`config.mk`:
```
export PLATFORM = ihp-sg13g2
export DESIGN_NAME = regfile_core
export DESIGN_NICKNAME = d
export VERILOG_FILES = /design/src/rtl/regfile_core.sv
export SDC_FILE = /design/constraint.sdc
export NUM_CORES = 2
export LEC_CHECK = 0
export BUFFER_PORTS_ARGS = -buffer_cell sg13g2_buf_4
export CORE_AREA = 20 20 701 874
export DETAILED_ROUTE_END_ITERATION = 6
export DIE_AREA = 0 0 721 894
export PLACE_DENSITY = 0.52
export SKIP_LAST_GASP = 1
export SYNTH_ARGS = -nofsm -noshare
export SYNTH_HDL_FRONTEND = slang
export SYNTH_SLANG_ARGS = --single-unit
export TNS_END_PERCENT = 100
```
`constraint.sdc`:
```
create_clock -name clk -period 1.9 [get_ports clk]
set_input_delay 0.285 -clock clk [delete_from_list [all_inputs] [get_ports clk]]
set_output_delay 0.285 -clock clk [all_outputs]
set_load 0.01 [all_outputs]
```
`src/rtl/regfile_core.sv`:
```
// rtl/regfile_core.sv - 31 x DATA_W register file with hard-wired zero at the all-ones address.
// Optional write-to-read forwarding is enabled by defining REGFILE_BYPASS_EN.
module regfile_core #(
  parameter int DATA_W = 64,
  parameter int ADDR_W = 5
) (
  input  logic              clk,
  input  logic              rst_n,
  input  logic [ADDR_W-1:0] ra1,
  input  logic [ADDR_W-1:0] ra2,
  input  logic [ADDR_W-1:0] wa3,
  input  logic [DATA_W-1:0] wd3,
  input  logic              we3,
  output logic [DATA_W-1:0] rd1,
  output logic [DATA_W-1:0] rd2
);

  localparam int NREG = 2 ** ADDR_W;
  localparam logic [ADDR_W-1:0] ZR_ADDR = '1;

  // No storage exists for the zero register; the array stops one short.
  logic [DATA_W-1:0] regs [NREG-1];
  logic              wr_en;
  logic              fwd1;
  logic              fwd2;

  assign wr_en = we3 && (wa3 != ZR_ADDR);

  always_ff @(posedge clk or negedge rst_n) begin
    if (!rst_n) begin
      for (int i = 0; i < NREG - 1; i++) begin
        regs[i] <= DATA_W'(i);
      end
    end else if (wr_en) begin
      regs[wa3] <= wd3;
    end
  end

`ifdef REGFILE_BYPASS_EN
  assign fwd1 = wr_en && (ra1 == wa3);
  assign fwd2 = wr_en && (ra2 == wa3);
`else
  assign fwd1 = 1'b0;
  assign fwd2 = 1'b0;
`endif

  // The zero check comes first so the unbacked address never indexes the array.
  assign rd1 = (ra1 == ZR_ADDR) ? '0 : (fwd1 ? wd3 : regs[ra1]);
  assign rd2 = (ra2 == ZR_ADDR) ? '0 : (fwd2 ? wd3 : regs[ra2]);

endmodule

```
# After elaboration in Yosys (flattened, before gate mapping)
# Index checks and enable logic that the tools add are counted.
[totals]
out_inout_bits = 128
elab_cells = 54
register_bits = 1984
input_bits = 82
[op_classes]
muxes = 11
n_reduce_logical = 2
magnitude_cmp = 4
n_bitwise = 3
n_eq_ne = 3
[ops]
columns = ["op", "count"]
rows = [
  ["$bwmux 1984", 1],
  ["$bmux 64 s5", 2],
  ["$mux 64", 7],
  ["$demux 64 s5", 1],
  ["$ge 6x6->1 const B", 3],
  ["$not 5->6", 3],
  ["$eq 5x5->1 const B", 2],
  ["$lt 6x1->1 const B", 1],
  ["$ne 5x5->1 const B", 1],
  ["$logic_and 1x1->1", 2],
]

# Longest topological paths before layout
[depth]
depth_word = 6
mapped_depth = 9
ltp_nobuf = 5

# Least setup slack after synthesis
# No wires, ideal clock.
[synth_timing]
path_type = "input -> output"
from = "input port ra2[2]"
to = "output port rd2[27]"
stages = 7
slack_ns = 0.435
arrival_time_ns = 1.180
cell_sequence = "buf_8 -> buf_8 -> buf_8 -> buf_4 -> mux4_1 -> a221oi_1 -> nand3_1"
[synth_between]
elab_chain_cells = 5
[synth_rtl]
columns = ["element", "line_no", "source"]
rows = [
  ["start, declared", "10", "input logic [ADDR_W-1:0] ra2,"],
  ["$not 5->6 (implied by the code)", "49", "assign rd2 = (ra2 == ZR_ADDR) ? '0 : (fwd2 ? wd3 : regs[ra2]);"],
  ["$bmux 64 s5", "49", ""],
  ["$mux 64 (implied by the code) (2 in series)", "49", ""],
  ["$mux 64 (*)", "49", ""],
  ["end, declared", "15", "output logic [DATA_W-1:0] rd2"],
]
# Mark *: on every way between the ends. The rest lies on a longest branch, timed or not. The select of a mux whose other input is x is not followed.

# Worst setup path after layout
[layout_timing]
from = "input port ra1[1]"
to = "output port rd1[11]"
[layout_between]
elab_chain_cells = 5
[layout_rtl]
columns = ["element", "line_no", "source"]
rows = [
  ["start, declared", "9", "input logic [ADDR_W-1:0] ra1,"],
  ["$not 5->6 (implied by the code)", "48", "assign rd1 = (ra1 == ZR_ADDR) ? '0 : (fwd1 ? wd3 : regs[ra1]);"],
  ["$bmux 64 s5", "48", ""],
  ["$mux 64 (implied by the code) (2 in series)", "48", ""],
  ["$mux 64 (*)", "48", ""],
  ["end, declared", "14", "output logic [DATA_W-1:0] rd1,"],
]
# Marks and branches as above.

==> metrics.yaml <==
status: "complete, but fails checks"
violations: "fanout limit, setup timing"
grt_first_pass_wirelength_mm: 897
cts.clk_slew.worst_paths_ns: 0.03
hold_viol_final: 0
cts_buffers: 321
p_leak_nw: 23100
p_comb_share_pct: 15.1
cp-end-kind: "primary output"
regMostFlops: "regs"
via_per_inst: 7.89
finalSetupViolations: 82
core_um2: 579000
drv_fanout: 3
antenna_found_initial: 31
period_share_pct: 117
final_cell_mix: "mux2_1 (2,240), dfrbpq_1 (1,810), buf_1 (1,292), o21ai_1 (957), nand2b_1 (739)"
dr_wl_metal3_mm: 294
largest_reg_flops: 1984
ys_types: 32
r2r_cells: 25
max-cap-violations: 0
max-vdd-ir-drop_v: 0.0129
die_height_um: 894
clock_skew_ns: 0
final_cell_area_um2: 246000
startpoint_type: "input pin"
seq_power_share_pct: 54.9
yosysSeqAreaShare_pct: 48.1
r2r_end: "regs[1905]"
synth_cells: 9026
cts_sinks: 1984
max_slew_margin_pct: 74.8
gp_congestion: 0.521
drtPass1Iterations: 5
clockBufferDepth: 4
start_util_pct: 34.9
dieArea_um2: 645000
crit_fanout: 8
vias: 89700
crit_end: "rd1[11]"
grt_pass1_vias: 87900
syn_nets: 9108
cts_max_level: 6
yosys_warnings: 1
finalCriticalPeriod_ns: 2.21
crit_cells: 9
rsz0062_at_grt: "true"
dp_hpwl_mm: 517
insertion_delay_ns: 0.45
die_w_um: 721
intPower_mw: 104
grt_overflow: 0
cp_num_buf_inv: 6
swShare_pct: 20.3
drive_gt1_share_pct: 21.0
row_count: 225
clock_power_share_pct: 30.0
top_regs: "regs (1984)"
rr_startpoint: "regs[1905]"
synth_seq_cells: 1984
area_growth_pct: 21.9
placed_cell_area_um2: 221000
drt-initial-drc-count: 7959
final_max_slew_viol_count: 0
synthFlopType: "dfrbpq_1"
drt-metal2-wl_mm: 331
critical_path_class: "input pin to primary output"
holdWs_ns: 0.271
cp_slowest_cell: "nand4_1"
min_path_type: "input pin to flip-flop"
drt_wl_total_mm: 672
p_per_area_nw_per_um2: 530
p_sw_mw: 26.5
final_antenna_net_count: 0
cp-startpoint: "ra1[1]"
setup_slack_ns: -0.314
crit_family: "buffers and inverters"
critPathRequiredTime_ns: 1.62
grt_start_max_net_pins: 9
post-route-util_pct: 42.5
r2r_slack_ns: -0.17
nets: 11400
tritoncts: "done"
routedWlPerCell_um: 59.1
drc: 0
ioPinCount: 210
syn_area_um2: 202000
crit_chain: "buf_16 > buf_16 > buf_1 > buf_4 > mux4_1 > o21ai_1 > nand4_1 > buf_4 > buf_8"
dr_wl_metal4_mm: 44.4
layout_commonest_cell: "mux2_1"
max_freq_ghz: 0.452
finalPower_mw: 131
worst_pin_slew_ns: 0.632
port_buffers: 209
grtUsageTotal_pct: 12.8
critPathArrivalTime_ns: 1.93
taps: 0
worst_path_largest_cell_delay_ns: 0.45
syn_area_per_cell_um2: 22.4
clk_root_buffer_cell: "buf_16"
stage by stage:
step | setup TNS (ns) | instances | worst slack [ns]
after global routing | -24.77 | 11400 | -0.583
after CTS | -16.48 | 11300 | -0.449
final | -7.54 | 11400 | -0.314
after global placement | -31.60 | 10700 | -0.607
after detailed placement | -31.42 | 10700 | -0.588
after floorplan | 0 | 9026 | 0.435
how the worst min path moves through the flow:
stage / from / endpoint / slack (ns) / cells after the start
after global routing: wd3[0] / regs[1536] / 0.10 / 3
final: wd3[0] / regs[1536] / 0.27 / 3
after detailed placement: regs[1474] / regs[1474] / 0.28 / 2
after floorplan: regs[1474] / regs[1474] / 0.26 / 2
after global placement: regs[1474] / regs[1474] / 0.28 / 2
after CTS: wd3[0] / regs[1536] / 0.11 / 3
synthesized netlist by cell type (68+ instances only):
cell      count  area share (%)
buf_2       187            0.84
a22oi_1     518             2.8
buf_1       265            0.95
mux4_1      426             8.0
buf_8       276             3.2
nand2b_1    741             3.3
o21ai_1     957             4.3
buf_4       311             2.2
mux2_1     2241              20
dfrbpq_1   1984              48
nor2_1      213            0.77
a221oi_1    102            0.73
a21oi_1     245             1.1
nand2_1      68            0.24
nand3_1     228             1.0
cells by family after synthesis:
group	Yosys count	synth area share, %
muxes	2667	28.2
AOI/OAI and AO/OA	1822	8.91
and+or+nand+nor	1435	6.33
buffers and inverters	1118	8.48
DFF	1984	48.1
power groups by stage:
stage / logic, mW / registers, mW / clock network [mW]
global placement: 18.0 / 71.6 / 0
finish: 19.7 / 71.7 / 39.1
global route: 21.0 / 72.3 / 40.4
floorplan: 12.0 / 70.1 / 0
CTS: 19.1 / 71.5 / 38.8
detailed placement: 18.1 / 71.8 / 0
layer usage:
metal | track usage (%) | vias to the layer above | part of all wire [%]
Metal1 | - | 40100 | -
Metal2 | 30.8 | 45200 | 49
Metal3 | 20.3 | 4320 | 44
Metal4 | 1.11 | 95 | 6.6
Metal5 | 0.0445 | - | 0.27
cell type report:
cell class              count  area [µm²]
clock buffers             329       14900
flip-flops and latches   1984       97500
multi-input cells        5924       88300
diodes                     20         109
inverters                  28         181
fillers                 33100      333000
repair buffers           3092       45200
worst min-delay path: cells and delay by family:
kind | cells | cell delay (ns)
AOI/OAI and AO/OA | 1 | 0.10
buffers and inverters | 2 | 0.29
timing repair:
action	CTS	global route
hold buffers	64	0
setup buffers	182	126
hold endpoints to repair	259	0
endpoints found under the setup margin	128	127
pin swaps	228	290
gates resized for setup	532	370
Power figures use the tool's default switching activity.
